[config.mk]
export PLATFORM = asap7
export DESIGN_NAME = hazard_ctrl_s
export DESIGN_NICKNAME = d
export VERILOG_FILES = /design/src/rtl/hazard_ctrl_s.sv
export SDC_FILE = /design/constraint.sdc
export NUM_CORES = 1
export LEC_CHECK = 0
export BUFFER_PORTS_ARGS = -buffer_cell BUFx2_ASAP7_75t_R
export CORE_MARGIN = 1
export CORE_UTILIZATION = 49
export CORNER = BC
export DETAILED_ROUTE_END_ITERATION = 6
export PLACE_DENSITY = 0.73
export SETUP_SLACK_MARGIN = 20.0
export SYNTH_ARGS = -nofsm -noshare
export SYNTH_HDL_FRONTEND = slang
export SYNTH_SLANG_ARGS = --single-unit
export TNS_END_PERCENT = 100
[constraint.sdc]
# times in ps, capacitances in fF
create_clock -name clk -period 720 [get_ports clk]
set_clock_uncertainty 15 [all_clocks]
set_input_delay 72 -clock clk [delete_from_list [all_inputs] [get_ports clk]]
set_output_delay 72 -clock clk [all_outputs]
set_load 2 [all_outputs]
[src/rtl/hazard_ctrl_s.sv]
`default_nettype none
// ============================================================================
// Module      : hazard_ctrl_s
// Description : Execute-stage hazard controller for a 5-stage RV32I pipeline.
//               Shadows rd/write/load info for the ID/EX, EX/MEM and MEM/WB
//               slots, produces registered forwarding selects, and raises
//               stall/bubble for load-use hazards, for any RAW hazard when
//               forwarding is off, and bubbles on a taken branch.
// Revision    : 1.0 - initial release
// ============================================================================
module hazard_ctrl_s #(
    parameter int REG_ADDR_W = 5,
    parameter int CNT_W      = 32
) (
    input  logic                  clk,
    input  logic                  rst,
    input  logic                  isForw_ON,
    input  logic                  id_valid,
    input  logic [6:0]            id_op,
    input  logic [REG_ADDR_W-1:0] id_rs1,
    input  logic [REG_ADDR_W-1:0] id_rs2,
    input  logic [REG_ADDR_W-1:0] id_rd,
    input  logic                  branch_taken,
    output logic [1:0]            forwA,
    output logic [1:0]            forwB,
    output logic                  stall,
    output logic                  bubble,
    output logic [CNT_W-1:0]      stall_count
);

    localparam logic [6:0] c_OP_R    = 7'b0110011;
    localparam logic [6:0] c_OP_I    = 7'b0010011;
    localparam logic [6:0] c_OP_LD   = 7'b0000011;
    localparam logic [6:0] c_OP_ST   = 7'b0100011;
    localparam logic [6:0] c_OP_BR   = 7'b1100011;
    localparam logic [6:0] c_OP_JALR = 7'b1100111;
    localparam logic [6:0] c_OP_LUI  = 7'b0110111;
    localparam logic [6:0] c_OP_AUIP = 7'b0010111;
    localparam logic [6:0] c_OP_JAL  = 7'b1101111;

    localparam logic [1:0]            c_SEL_REG = 2'b00;
    localparam logic [1:0]            c_SEL_EXM = 2'b01;
    localparam logic [1:0]            c_SEL_MWB = 2'b10;
    localparam logic [REG_ADDR_W-1:0] c_X0      = '0;
    localparam logic [CNT_W-1:0]      c_CNT_MAX = '1;

    // Shadow slots: destination index, writes-rd flag, is-load flag
    logic [REG_ADDR_W-1:0] r_ex_rd, r_mem_rd, r_wb_rd;
    logic                  r_ex_wr, r_mem_wr, r_wb_wr;
    logic                  r_ex_ld, r_mem_ld, r_wb_ld;

    logic [1:0]       r_forw_a, r_forw_b;
    logic [CNT_W-1:0] r_stall_count;

    logic       w_uses_rs1, w_uses_rs2, w_writes_rd, w_is_load;
    logic       w_a_ex, w_a_mem, w_a_wb, w_b_ex, w_b_mem, w_b_wb;
    logic       w_hz_ex, w_hz_any, w_hazard;
    logic       w_stall, w_bubble;
    logic [1:0] w_sel_a, w_sel_b;

    // A source matches a slot only if the slot writes a non-x0 register
    function automatic logic slot_match(input logic wr,
                                        input logic [REG_ADDR_W-1:0] rd,
                                        input logic [REG_ADDR_W-1:0] src);
        return wr && (rd != c_X0) && (rd == src);
    endfunction

    // Opcode decode of the ID instruction; invalid slot reads/writes nothing
    always_comb begin
        w_uses_rs1  = 1'b0;
        w_uses_rs2  = 1'b0;
        w_writes_rd = 1'b0;
        w_is_load   = 1'b0;
        if (id_valid) begin
            case (id_op)
                c_OP_R:    begin w_uses_rs1 = 1'b1; w_uses_rs2 = 1'b1; w_writes_rd = 1'b1; end
                c_OP_I:    begin w_uses_rs1 = 1'b1; w_writes_rd = 1'b1; end
                c_OP_LD:   begin w_uses_rs1 = 1'b1; w_writes_rd = 1'b1; w_is_load = 1'b1; end
                c_OP_ST:   begin w_uses_rs1 = 1'b1; w_uses_rs2 = 1'b1; end
                c_OP_BR:   begin w_uses_rs1 = 1'b1; w_uses_rs2 = 1'b1; end
                c_OP_JALR: begin w_uses_rs1 = 1'b1; w_writes_rd = 1'b1; end
                c_OP_LUI,
                c_OP_AUIP,
                c_OP_JAL:  w_writes_rd = 1'b1;
                default:   ;
            endcase
        end
    end

    // Hazard detection, stall/bubble generation and next forward selects
    always_comb begin
        w_a_ex  = w_uses_rs1 && slot_match(r_ex_wr,  r_ex_rd,  id_rs1);
        w_a_mem = w_uses_rs1 && slot_match(r_mem_wr, r_mem_rd, id_rs1);
        w_a_wb  = w_uses_rs1 && slot_match(r_wb_wr,  r_wb_rd,  id_rs1);
        w_b_ex  = w_uses_rs2 && slot_match(r_ex_wr,  r_ex_rd,  id_rs2);
        w_b_mem = w_uses_rs2 && slot_match(r_mem_wr, r_mem_rd, id_rs2);
        w_b_wb  = w_uses_rs2 && slot_match(r_wb_wr,  r_wb_rd,  id_rs2);

        w_hz_ex  = w_a_ex || w_b_ex;
        w_hz_any = w_hz_ex || w_a_mem || w_b_mem || w_a_wb || w_b_wb;
        // With forwarding only a load in EX cannot be bypassed in time
        w_hazard = isForw_ON ? (w_hz_ex && r_ex_ld) : w_hz_any;

        w_stall  = w_hazard && !branch_taken;
        w_bubble = w_hazard || branch_taken;

        // Nearer producer (current EX, which moves to MEM) takes priority
        w_sel_a = w_a_ex ? c_SEL_EXM : (w_a_mem ? c_SEL_MWB : c_SEL_REG);
        w_sel_b = w_b_ex ? c_SEL_EXM : (w_b_mem ? c_SEL_MWB : c_SEL_REG);
    end

    // Slot shift, forward select registers and saturating stall counter
    always_ff @(posedge clk) begin
        if (rst) begin
            r_ex_rd       <= '0;
            r_ex_wr       <= 1'b0;
            r_ex_ld       <= 1'b0;
            r_mem_rd      <= '0;
            r_mem_wr      <= 1'b0;
            r_mem_ld      <= 1'b0;
            r_wb_rd       <= '0;
            r_wb_wr       <= 1'b0;
            r_wb_ld       <= 1'b0;
            r_forw_a      <= c_SEL_REG;
            r_forw_b      <= c_SEL_REG;
            r_stall_count <= '0;
        end else begin
            r_wb_rd  <= r_mem_rd;
            r_wb_wr  <= r_mem_wr;
            r_wb_ld  <= r_mem_ld;
            r_mem_rd <= r_ex_rd;
            r_mem_wr <= r_ex_wr;
            r_mem_ld <= r_ex_ld;
            if (w_bubble) begin
                r_ex_rd <= '0;
                r_ex_wr <= 1'b0;
                r_ex_ld <= 1'b0;
            end else begin
                r_ex_rd <= id_rd;
                r_ex_wr <= w_writes_rd;
                r_ex_ld <= w_is_load;
            end
            if (!w_bubble && isForw_ON) begin
                r_forw_a <= w_sel_a;
                r_forw_b <= w_sel_b;
            end else begin
                r_forw_a <= c_SEL_REG;
                r_forw_b <= c_SEL_REG;
            end
            if (w_stall && (r_stall_count != c_CNT_MAX))
                r_stall_count <= r_stall_count + 1'b1;
        end
    end

    assign forwA       = r_forw_a;
    assign forwB       = r_forw_b;
    assign stall       = w_stall;
    assign bubble      = w_bubble;
    assign stall_count = r_stall_count;

    // r_wb_ld is carried for slot completeness; nothing consumes it yet
    logic w_unused;
    assign w_unused = r_wb_ld;

endmodule
`default_nettype wire

* Yosys cells after proc, flatten, opt, wreduce, memory -nomap -nowiden
Cells that the tools add are included.
** Storage, ports and cells
- Bits in writable memories :: 0
- Register bits after elaboration :: 55
- Output and inout port bits :: 38
- Bits in read-only memories :: 0
- Latch bits :: 0
- Memories kept :: 0
** Cells by class
- Multipliers :: 0
- Reduce and logical (&&, ||, !) cells :: 38
- Eq/ne operators :: 16
- Order comparisons :: 0
- Bitwise logic cells :: 2
- Add/subtract/negate cells :: 1
- Multiplexer cells :: 11
- Div/mod/pow operators :: 0
- Shift operators :: 0
** Operator list (number)
- 32-bit by 1-bit adder with 32-bit output, second input constant :: 1
- 32-bit inequality test, second input constant :: 1
- 5-bit == test :: 6
- 7-bit by 6-bit == test with 1-bit output, second input constant :: 3
- 7-bit == test, second input constant :: 3
- 1-bit logical AND :: 19
- 5-bit nonzero test :: 3
- 7-bit by 5-bit == test with 1-bit output, second input constant :: 2
- 3-bit OR reduction :: 4
- 1-bit two-way mux :: 9
- 7-bit by 2-bit == test with 1-bit output, second input constant :: 1
- 7-bit OR reduction :: 1
- 1-bit logical OR :: 6
- 6-bit OR reduction :: 1
- 2-bit two-way mux :: 2
- 2-bit OR reduction :: 2
- 1-bit logical NOT :: 2
- 1-bit NOT :: 2

* Logic depth before layout (Yosys ltp)
Gate-level depths: netlist (run 1).
- Word-level depth :: 16
- Mapped depth :: 9

* Worst setup path after synthesis (run 1)
No wires, ideal clock.
- Path kind :: input -> register
- Start :: input port id_valid
- End :: register r_stall_count[19], in the netlist stall_count[19]
- Stages on the path :: 9
- Library setup time :: 15.0 ps
- Slack :: 405.0 ps
- Arrival :: 285.1 ps
- Path through :: AND3x1 -> AND5x1 -> AND3x1 -> AO211x2 -> OA211x2 -> BUFx2 -> BUFx2 -> AND4x1 -> OR2x2
** Between the ends
- Longest elaborated chain between the ends :: 10
** RTL lines
- start: declaration :: line 18 : input logic id_valid,
- 1-bit two-way mux :: line 74 : if (id_valid) begin
- 1-bit logical AND (on tied branches) :: line 92, 95
- 1-bit logical OR :: line 99 : w_hz_ex = w_a_ex || w_b_ex;
- 1-bit logical OR (4 in a row) :: line 100 : w_hz_any = w_hz_ex || w_a_mem || w_b_mem || w_a_wb || w_b_wb;
- 1-bit two-way mux * :: line 102 : w_hazard = isForw_ON ? (w_hz_ex && r_ex_ld) : w_hz_any;
- 1-bit logical AND * :: line 104 : w_stall = w_hazard && !branch_taken;
- 1-bit logical AND * :: line 150 : if (w_stall && (r_stall_count != c_CNT_MAX))
- end signal: assignment :: line 151 : r_stall_count <= r_stall_count + 1'b1;
- end: declaration :: line 53 : logic [CNT_W-1:0] r_stall_count;
Mark *: on every way between the ends. The rest lies on a longest branch, timed or not.
A chain may end at the register's enable or synchronous reset.

* Worst setup path in the final report (run 1)
- Start :: register r_ex_rd[1]
- End :: output port stall
** Between the ends
- Longest elaborated chain between the ends :: 11
** RTL lines
- start: declaration :: line 48 : logic [REG_ADDR_W-1:0] r_ex_rd, r_mem_rd, r_wb_rd;
- start signal: assignment :: line 139 : r_ex_rd <= id_rd;
- 5-bit nonzero test :: line 65 : return wr && (rd != c_X0) && (rd == src);
- 1-bit logical AND (2 in a row) :: line 65
- 1-bit logical AND (on tied branches) :: line 92, 95
- 1-bit logical OR * :: line 99
- 1-bit logical OR (4 in a row) :: line 100
- 1-bit two-way mux * :: line 102
- 1-bit logical AND * :: line 104
- end: declaration :: line 26 : output logic stall,
Marked as above.

==> impl_metrics.csv, run 1 <==
group,metric,value,unit
sta,max_clock_freq,2839,MHz
sta,max_slew_margin,0.4697,
route,wl_m2,331,um
layout,fillerInstances,498,
floorplan,dieWidth,11.57,um
worst_setup_path,max_stage_delay,53,ps
clock_tree,cts_setup_buffers,0,
synthesis,synthCells,345,
layout,layout-drive-gt1-share,0.3408,
grt,grt_pass1_wl,1365,um
placed_design,routabilityCongestion,0.5078,
power_and_ir_drop,pwr_density_cell,4118,nW/um2
power_and_ir_drop,total_power,212.0,uW
layout,fin_area,51.47,um2
clock_tree,clockRootBuffer,"BUFx2",
worst_hold_path,min_path_type,"reg2reg",
synthesis,synth_warnings,1,
route,drtPass1Iterations,2,
grt,grt_max_degree,53,
worst_setup_path,cp_slowest_cell,"DFFHQNx1",
synthesis,synth-seq-cells,55,
layout,multi_input_area,25.78,um2
outcome,status,"finished clean",
power_and_ir_drop,peakVddDrop,1347,uV
floorplan,core_region_area,89.81,um2
route,vias,3226,
synthesis,synth_nets,372,
clock_tree,worstSkewPairLatency,45,ps
floorplan,ios,65,
worst_setup_path,worstPathRequired,633,ps
synthesis,synth.distinct_cells,31,
grt,grtUsageTotal,0.07622,
worst_setup_path,path_class,"reg2out",
sta,worst_pin_slew,169.7,ps
floorplan,dieArea,134.0,um2
worst_setup_path,end_kind,"output pin",
sta,fin_crit,352.3,ps
synthesis,synth-main-ff-cell,"DFFHQNx1",
floorplan,num_rows,35,
route,drt-initial-drc-count,88,
layout,antenna_cells,0,
worst_setup_path,start_kind,"register",
clock_tree,clockBufferDepth,2,
sta,holdWs,20.63,ps
job,maxCapViolCount,0,
synthesis,ys_seq_area_frac,0.3570,
layout,regArea,16.04,um2
clock_tree,cts_buffers,5,
sta,finalHoldViolations,0,
route,antenna_left,0,
synthesis,synth_area,44.92,um2
route,drc,0,
grt,grt-ovfl-total,0,
clock_tree,ctsHtreeMaxLevel,2,
layout,areaGrowthSynthToFinish,14.57,%
floorplan,die_y,11.57,um
clock_tree,cts_tree,"built",
sta,maxSlewViolCount,0,
clock_tree,postCtsHoldBufs,0,
floorplan,start_util,0.5002,
route,wl_m3,405,um
route,wl_m4,71,um
route,viasPerCell,6.835,
placed_design,io_buffer_count,64,
sta,setup_viol,0,
synthesis,synth_area_per_cell,0.1302,um2
route,wl,843,um
worst_setup_path,cp.arrival,265,ps
clock_tree,clkTransAtPathRegs,38,ps
layout,final_nets,428,
sta,tns,0,ps
worst_setup_path,crit_chain,"XOR2x2 > AND5x1 > AND3x1 > AO211x2 > OA211x2 > AND2x2 > BUFx2",
grt,first_global_vias,3103,
route,wl_per_cell,1.786,um
clock_tree,postCtsResizedCells,0,
placed_design,placed_cell_area,50.45,um2
power_and_ir_drop,leakagePower,0.03202,uW
sta,rsz0062_at_grt,"false",
sta,period_share,0.4893,
layout,final_util,0.5731,
synthesis,async_reset_ff_frac,0,
placed_design,hpwl,645.7,um
worst_setup_path,crit_fanout,4,
clock_tree,cts_sinks,55,
-- synth_stat cells (5+ instances only) --
master,instances,area share
INVx1,44,0.043
NOR2x1,28,0.055
XOR2x2,30,0.11
AOI21x1,8,0.021
DFFHQNx1,55,0.36
AND2x2,11,0.021
OR4x1,5,0.011
NAND3x1,6,0.021
OR2x2,6,0.012
OA211x2,6,0.016
AO21x1,25,0.049
NAND2x1,11,0.021
BUFx2,13,0.021
AND3x1,34,0.066
OR5x1,6,0.016
AND5x1,14,0.036
AND4x1,18,0.041
-- cell usage in the layout, fill, tap and decap left out, types with 2 or more instances in the layout --
master,count
AO31x2,3
NAND3x1,6
AND4x1,18
AOI21x1,8
OA211x2,6
DFFHQNx1,55
NOR3x1,4
AND3x2,2
XOR2x2,30
NAND2x1,11
NOR2x1,28
AND2x2,11
AND3x1,34
INVx1,44
OR5x1,6
BUFx2,69
OR2x2,6
AO21x1,25
OA21x2,2
AND5x1,14
AOI211x1,4
OR4x1,5
OR3x1,2
-- layout make-up --
cell class / count / share of cell area
multi-input cells: 231 / 0.5008
flip-flops and latches: 55 / 0.3116
repair buffers: 64 / 0.09065
well taps: 70 / 0.03966
inverters: 44 / 0.03739
clock buffers: 7 / 0.01785
clock inverters: 1 / 0.001983
-- path summary, 6_finish.rpt --
path                                            start                            to  slack, ps  depth (start not counted)
worst min-delay path              r_mem_wr$_SDFF_PP0_            r_wb_wr$_SDFF_PP0_         21                          1
worst max register to register  r_ex_rd[3]$_SDFF_PP0_  stall_count[10]$_SDFFE_PP0P_        372                          7
worst max-delay path            r_ex_rd[1]$_SDFF_PP0_                         stall        368                          7
worst min register to register    r_mem_wr$_SDFF_PP0_            r_wb_wr$_SDFF_PP0_         21                          1
-- stage by stage --
| step | setup WS (ps) | instances |
|---|---|---|
| final | 367.7 | 472 |
| after CTS | 367.1 | 472 |
| after detailed placement | 346.7 | 464 |
| after floorplan | 405.0 | 345 |
| after global placement | 350.4 | 464 |
| after global routing | 359.2 | 472 |
-- routing by layer --
layer | track usage | up-vias | part of all wire
M7 | 0 | - | 0
M5 | 0.02309 | 0 | 0.040
M3 | 0.1547 | 170 | 0.48
M6 | 0 | 0 | 0
M1 | - | 1310 | -
M2 | 0.1664 | 1706 | 0.39
M4 | 0.02735 | 40 | 0.084
-- power by group --
part,leakage (uW),internal [uW],switching (uW)
combinational,0.0221,12.5,10.5
clock,0.000843,32.8,39.0
sequential,0.00906,116,1.40
total,0.0320,161,50.9
-- kinds of logic after synthesis --
| family | share of synthesized area |
|---|---|
| buffers and inverters | 0.06913 |
| flip-flops | 0.3570 |
| AND/OR/NAND/NOR | 0.3382 |
| XOR/XNOR | 0.1071 |
| AO/OA/AOI/OAI | 0.1285 |
-- registers in the layout, indices dropped and copies added (netlist names) --
| name | count |
|---|---|
| forwA | 2 |
| forwB | 2 |
| r_ex_ld | 1 |
| r_ex_rd | 5 |
| r_ex_wr | 1 |
| r_mem_rd | 5 |
| r_mem_wr | 1 |
| r_wb_rd | 5 |
| r_wb_wr | 1 |
| stall_count | 32 |
-- worst max-delay path, delay by kind of cell, from the launching register on --
kind                   cells  cell delay [ps]
flip-flops                 1               53
buffers and inverters      1               15
AO/OA/AOI/OAI              2               46
XOR/XNOR                   1               29
AND/OR/NAND/NOR            3               78
Power figures use the tool's default switching activity.
==> inputs of run 2 (changes only) <==
Settings changed: ABC_AREA set to 1, PLACE_DENSITY 0.73 to 0.71.
Clock period 720 ps to 340 ps, I/O delays scaled along.
==> impl_metrics.csv, run 2 <==
group,metric,value,unit
synthesis,synth-seq-cells,55,
sta,period_share,0.9122,
sta,max_clock_freq,3224,MHz
outcome,status,"finished clean",
layout,final_common_cell,"BUFx2",
layout,largest_reg_flops,32,
synthesis,synth.distinct_cells,31,
power_and_ir_drop,p_switching,127.5,uW
layout,final_cell_mix,"85 x BUFx2, 51 x DFFHQNx1, 48 x INVx1",
power_and_ir_drop,power.share.clock,0.350,
synthesis,synth_nets,454,
placed_design,io_buffer_count,64,
clock_tree,cts_tree,"built",
floorplan,core_region_area,113.2,um2
grt,first_global_vias,3634,
synthesis,synthMostInstantiatedCell,"DFFHQNx1",
power_and_ir_drop,internal-power,356.6,uW
worst_setup_path,end_kind,"output pin",
placed_design,hpwl,757.7,um
worst_setup_path,cp.arrival,261,ps
power_and_ir_drop,pwr_density_cell,7389,nW/um2
worst_setup_path,worstPathRequired,291,ps
worst_setup_path,crit_chain,"XOR2x2 > NAND2x1 > NOR3x1 > NAND2x1 > OAI21x1 > NOR2x1 > AOI211x1 > BUFx2",
route,wl_m3,506,um
floorplan,die_y,12.81,um
grt,grt_pass1_wl,1668,um
layout,antenna_cells,0,
clock_tree,clkTransAtPathRegs,26,ps
job,maxCapViolCount,0,
synthesis,synth-main-ff-cell,"DFFHQNx1",
placed_design,placed_cell_area,62.43,um2
grt,grtUsageTotal,0.07800,
power_and_ir_drop,seqPwrFrac,0.512,
grt,grt-ovfl-total,0,
sta,rsz0062_at_grt,"false",
power_and_ir_drop,leakagePower,0.04162,uW
layout,fillerInstances,621,
worst_setup_path,start_kind,"register",
worst_setup_path,cp_slowest_cell,"DFFHQNx2",
clock_tree,ctsHtreeMaxLevel,2,
layout,regArea,16.10,um2
route,wl,1041,um
sta,finalHoldViolations,0,
worst_setup_path,r2r_setup_slack,31,ps
sta,setup_viol,0,
sta,tns,0,ps
synthesis,synth_area_leader_cell,"DFFHQNx1",
floorplan,dieWidth,12.81,um
synthesis,ys_top_cells_by_area,"DFFHQNx1 28%, XOR2x2 13%, NAND3x1 10%",
clock_tree,worstSkewPairLatency,47,ps
sta,maxSlewViolCount,0,
floorplan,ios,65,
layout,final_nets,538,
worst_setup_path,path_class,"reg2out",
synthesis,async_reset_ff_frac,0,
synthesis,synth_area,57.23,um2
worst_hold_path,min_path_type,"in2reg",
synthesis,synth_area_per_cell,0.1340,um2
layout,fin_area,65.52,um2
power_and_ir_drop,peakVddDrop,4271,uV
layout,layout-drive-gt1-share,0.3691,
synthesis,synth_common_cells,"55 x DFFHQNx1, 48 x INVx1, 47 x XOR2x2, 42 x NOR2x1",
route,drtPass1Iterations,4,
power_and_ir_drop,swShare,0.2633,
route,viasPerCell,6.344,
clock_tree,clockRootBuffer,"BUFx4",
route,antenna_left,0,
route,wl_per_cell,1.764,um
route,vias,3743,
route,drc,0,
layout,multi_input_area,36.07,um2
synthesis,synth_warnings,1,
power_and_ir_drop,combPwrFrac,0.139,
synthesis,ys_seq_area_frac,0.2803,
floorplan,start_util,0.5057,
sta,fin_crit,310.1,ps
layout,areaGrowthSynthToFinish,14.50,%
route,wl_m4,75,um
synthesis,yosys.area.top_type_share,0.2803,
synthesis,synthCells,427,
worst_setup_path,max_stage_delay,54,ps
floorplan,num_rows,39,
grt,grt_max_degree,45,
clock_tree,cts_buffers,5,
placed_design,routabilityCongestion,0.5123,
clock_tree,cts_sinks,55,
clock_tree,clockBufferDepth,2,
sta,worst_pin_slew,168.7,ps
route,drt-initial-drc-count,84,
route,wl_m2,416,um
worst_setup_path,critPathMostFrequentCell,"NAND2x1",
sta,max_slew_margin,0.4729,
worst_setup_path,crit_fanout,5,
floorplan,dieArea,164.0,um2
[run 2: cell types whose count changed in the layout (fill, tap and decap cells not counted), moves of 13 or more]
| cell | change |
|---|---|
| AO21x1 | -24 |
| NAND2x1 | +23 |
| AND4x1 | -16 |
| NOR2x1 | +14 |
| OAI21x1 | +36 |
| NAND3x1 | +30 |
| XOR2x2 | +17 |
| AND5x1 | -13 |
| XNOR2x2 | +13 |
| AOI21x1 | +28 |
| BUFx2 | +16 |
[run 2: final timing paths]
check	endpoint	cells past startpoint	from
worst min register to register	r_wb_wr$_SDFF_PP0_	1	r_mem_wr$_SDFF_PP0_
worst min-delay path	r_ex_wr$_SDFF_PP0_	4	id_valid
worst max-delay path	stall	8	r_ex_rd[4]$_SDFF_PP0_
worst max register to register	stall_count[30]$_SDFFE_PP0P_	10	stall_count[0]$_SDFFE_PP0P_
[run 2: layout make-up]
cell class	instances	share of cell area
multi-input cells	297	0.5505
flip-flops and latches	55	0.2457
well taps	78	0.03471
clock inverters	2	0.003115
inverters	56	0.04050
repair buffers	96	0.1110
clock buffers	6	0.01446
[run 2: worst max-delay path, delay by kind of cell (launching register included)]
kind                      cells  cell delay (ps)
buffers and inverters         1               27
xor gates and xnor gates      1               25
AOI/OAI and AO/OA             2               47
DFF                           1               54
and+or+nand+nor               4               58
[run 2: cell families after synthesis]
kind of cell	Yosys count	share of synthesized area
buffers and inverters	75	0.08943
and+or+nand+nor	163	0.3108
AOI/OAI and AO/OA	74	0.1513
DFF	55	0.2803
xor gates and xnor gates	60	0.1682
[run 2: through the flow]
stage	worst slack, ps	power, uW	hold WS (ps)	instances	util
after floorplan	90.19	304.9	19.13	427	-
after global placement	36.27	317.8	21.22	557	0.5517
after detailed placement	33.17	318.5	21.45	557	0.5517
after CTS	20.64	483.9	0.1468	586	0.5754
after global routing	21.62	494.8	1.328	590	0.5790
final	29.87	484.1	0.5993	590	0.5790
[run 2: what timing repair did]
action	in CTS	in global routing
endpoints found under the hold margin	11	0
endpoints found under the setup margin	0	2
gates resized for setup	0	4
setup buffers	0	4
hold buffers	21	0
[run 2: metal layers]
metal,part of all wire,up-vias,GRT usage
M1,-,1534,-
M2,0.40,2010,0.1779
M3,0.49,155,0.1548
M4,0.072,44,0.02089
M5,0.040,0,0.02659
M6,0,0,0
M7,0,-,0
[run 2: power by group through the flow]
stage	Clock (uW)	Combinational [uW]	Sequential [uW]
after floorplan	0	47.7	257
after global placement	0	60.3	258
after detailed placement	0	60.9	258
after CTS	171	65.3	248
after global routing	177	69.9	248
final	169	67.2	248
==> inputs of run 3 (changes only) <==
Settings changed: ABC_AREA 1 to 0, BUFFER_PORTS_ARGS -buffer_cell BUFx2_ASAP7_75t_R to -buffer_cell BUFx3_ASAP7_75t_R, PLACE_DENSITY 0.71 to 0.73.
==> impl_metrics.csv, run 3 (synthesis results as in run 1) <==
group,metric,value,unit
clock_tree,ctsHtreeMaxLevel,2,
worst_hold_path,hold_end,"r_ex_wr$_SDFF_PP0_",
clock_tree,cts_buffers,5,
placed_design,dp.cells,471,
grt,grt_max_degree,27,
sta,holdWs,7.018,ps
worst_setup_path,path_class,"reg2out",
sta,worst_pin_slew,137.0,ps
worst_setup_path,cp.arrival,263,ps
power_and_ir_drop,leakagePower,0.03622,uW
layout,final_nets,459,
sta,max_clock_freq,3201,MHz
floorplan,core_region_area,89.81,um2
layout,layout-drive-gt1-share,0.3903,
floorplan,die_y,11.57,um
worst_setup_path,r2r_setup_slack,28,ps
route,wl,892,um
power_and_ir_drop,peakVddDrop,2416,uV
worst_hold_path,holdCritStartpoint,"id_op[3]",
route,drc,0,
clock_tree,clockBufferDepth,2,
floorplan,num_rows,35,
grt,grt_pass1_wl,1479,um
sta,finalHoldViolations,0,
floorplan,dieArea,134.0,um2
worst_setup_path,r2r-end,"stall_count[16]$_SDFFE_PP0P_",
route,drt-initial-drc-count,76,
clock_tree,clkTransAtPathRegs,34,ps
clock_tree,cts_sinks,55,
placed_design,dp_slack,34.15,ps
floorplan,start_util,0.5002,
clock_tree,worstSkewPairLatency,44,ps
sta,fin_ws,27.63,ps
sta,maxSlewViolCount,0,
route,vias,3329,
outcome,status,"finished clean",
worst_hold_path,min_path_type,"in2reg",
layout,largest_reg_flops,32,
placed_design,routabilityCongestion,0.5225,
floorplan,dieWidth,11.57,um
layout,areaGrowthSynthToFinish,21.75,%
worst_setup_path,start_kind,"register",
worst_setup_path,rr_startpoint,"stall_count[9]$_SDFFE_PP0P_",
clock_tree,clockRootBuffer,"BUFx2",
layout,antenna_cells,0,
sta,tns,0,ps
placed_design,hpwl,676.8,um
worst_setup_path,end_kind,"output pin",
layout,final_common_cell,"BUFx3",
layout,final_cells,503,
layout,fin_area,54.69,um2
grt,first_global_vias,3223,
grt,grt-ovfl-total,0,
route,wl_per_cell,1.773,um
layout,final_cell_mix,"76 x BUFx3, 54 x DFFHQNx1, 44 x INVx1",
worst_hold_path,min_path_cells,4,
sta,max_slew_margin,0.5719,
grt,grtUsageTotal,0.08233,
route,viasPerCell,6.618,
sta,period_share,0.9187,
clock_tree,cts_tree,"built",
worst_setup_path,rr_worst_depth,8,
worst_setup_path,worstPathRequired,291,ps
floorplan,ios,65,
sta,rsz0062_at_grt,"false",
placed_design,io_buffer_count,64,
route,antenna_left,0,
sta,setup_viol,0,
placed_design,placed_cell_area,52.05,um2
job,maxCapViolCount,0,
sta,fin_crit,312.4,ps
worst_setup_path,crit_fanout,4,
power_and_ir_drop,pwr_density_cell,7939,nW/um2
route,drtPass1Iterations,4,
run 3: final cells by class:
class | count | area [um2]
clock buffer | 7 | 0.7144
clock inverter | 1 | 0.07290
fill | 474 | 35.12
inverter | 44 | 1.925
multi-input combinational | 231 | 25.78
sequential | 55 | 16.05
tap | 70 | 2.041
timing repair buffer | 95 | 8.106
run 3: worst max-delay path by stage:
| stage | start | endpoint | slack, ps | cells after the start |
|---|---|---|---|---|
| after floorplan | stall_count[1]$_SDFFE_PP0P_ | stall_count[8]$_SDFFE_PP0P_ | 45 | 8 |
| after global placement | id_valid | stall_count[28]$_SDFFE_PP0P_ | 39 | 9 |
| after detailed placement | stall_count[9]$_SDFFE_PP0P_ | stall_count[27]$_SDFFE_PP0P_ | 34 | 8 |
| after CTS | r_ex_rd[0]$_SDFF_PP0_ | stall | 26 | 7 |
| after global routing | r_ex_rd[1]$_SDFF_PP0_ | stall | 20 | 7 |
| final | r_ex_rd[0]$_SDFF_PP0_ | stall | 28 | 7 |
run 3: per-layer routing:
layer,track usage,wire length [um]
M7,0,0
M5,0.01940,30
M2,0.1850,355
M6,0,0
M3,0.1721,452
M4,0.02259,55
run 3: repair_timing:
item                                    4_1_cts  5_1_grt
endpoints found under the hold margin        12        0
setup buffers                                 0        6
hold buffers                                 18        0
endpoints found under the setup margin        0        1
resized for setup                             0        1
run 3: stage by stage:
step / power (uW) / utilization
after global routing: 442.6 / 0.6089
after CTS: 433.4 / 0.6029
after global placement: 308.8 / 0.5795
after detailed placement: 309.2 / 0.5795
after floorplan: 293.1 / -
final: 434.2 / 0.6089
run 3: power breakdown:
group,internal [uW],leakage (uW),switching (uW)
Sequential,245,0.00910,2.81
Combinational,34.1,0.0265,24.0
Clock,49.2,0.000582,79.1
Total,328,0.0362,106
run 3: critical path: stages, from the launching register on:
cell and delay (ps):
DFFHQNx1 51, XOR2x2 28, AND5x1 36, AND3x1 27, AO211x2 22, OA211x2 26
AND2x2 18, BUFx3 13
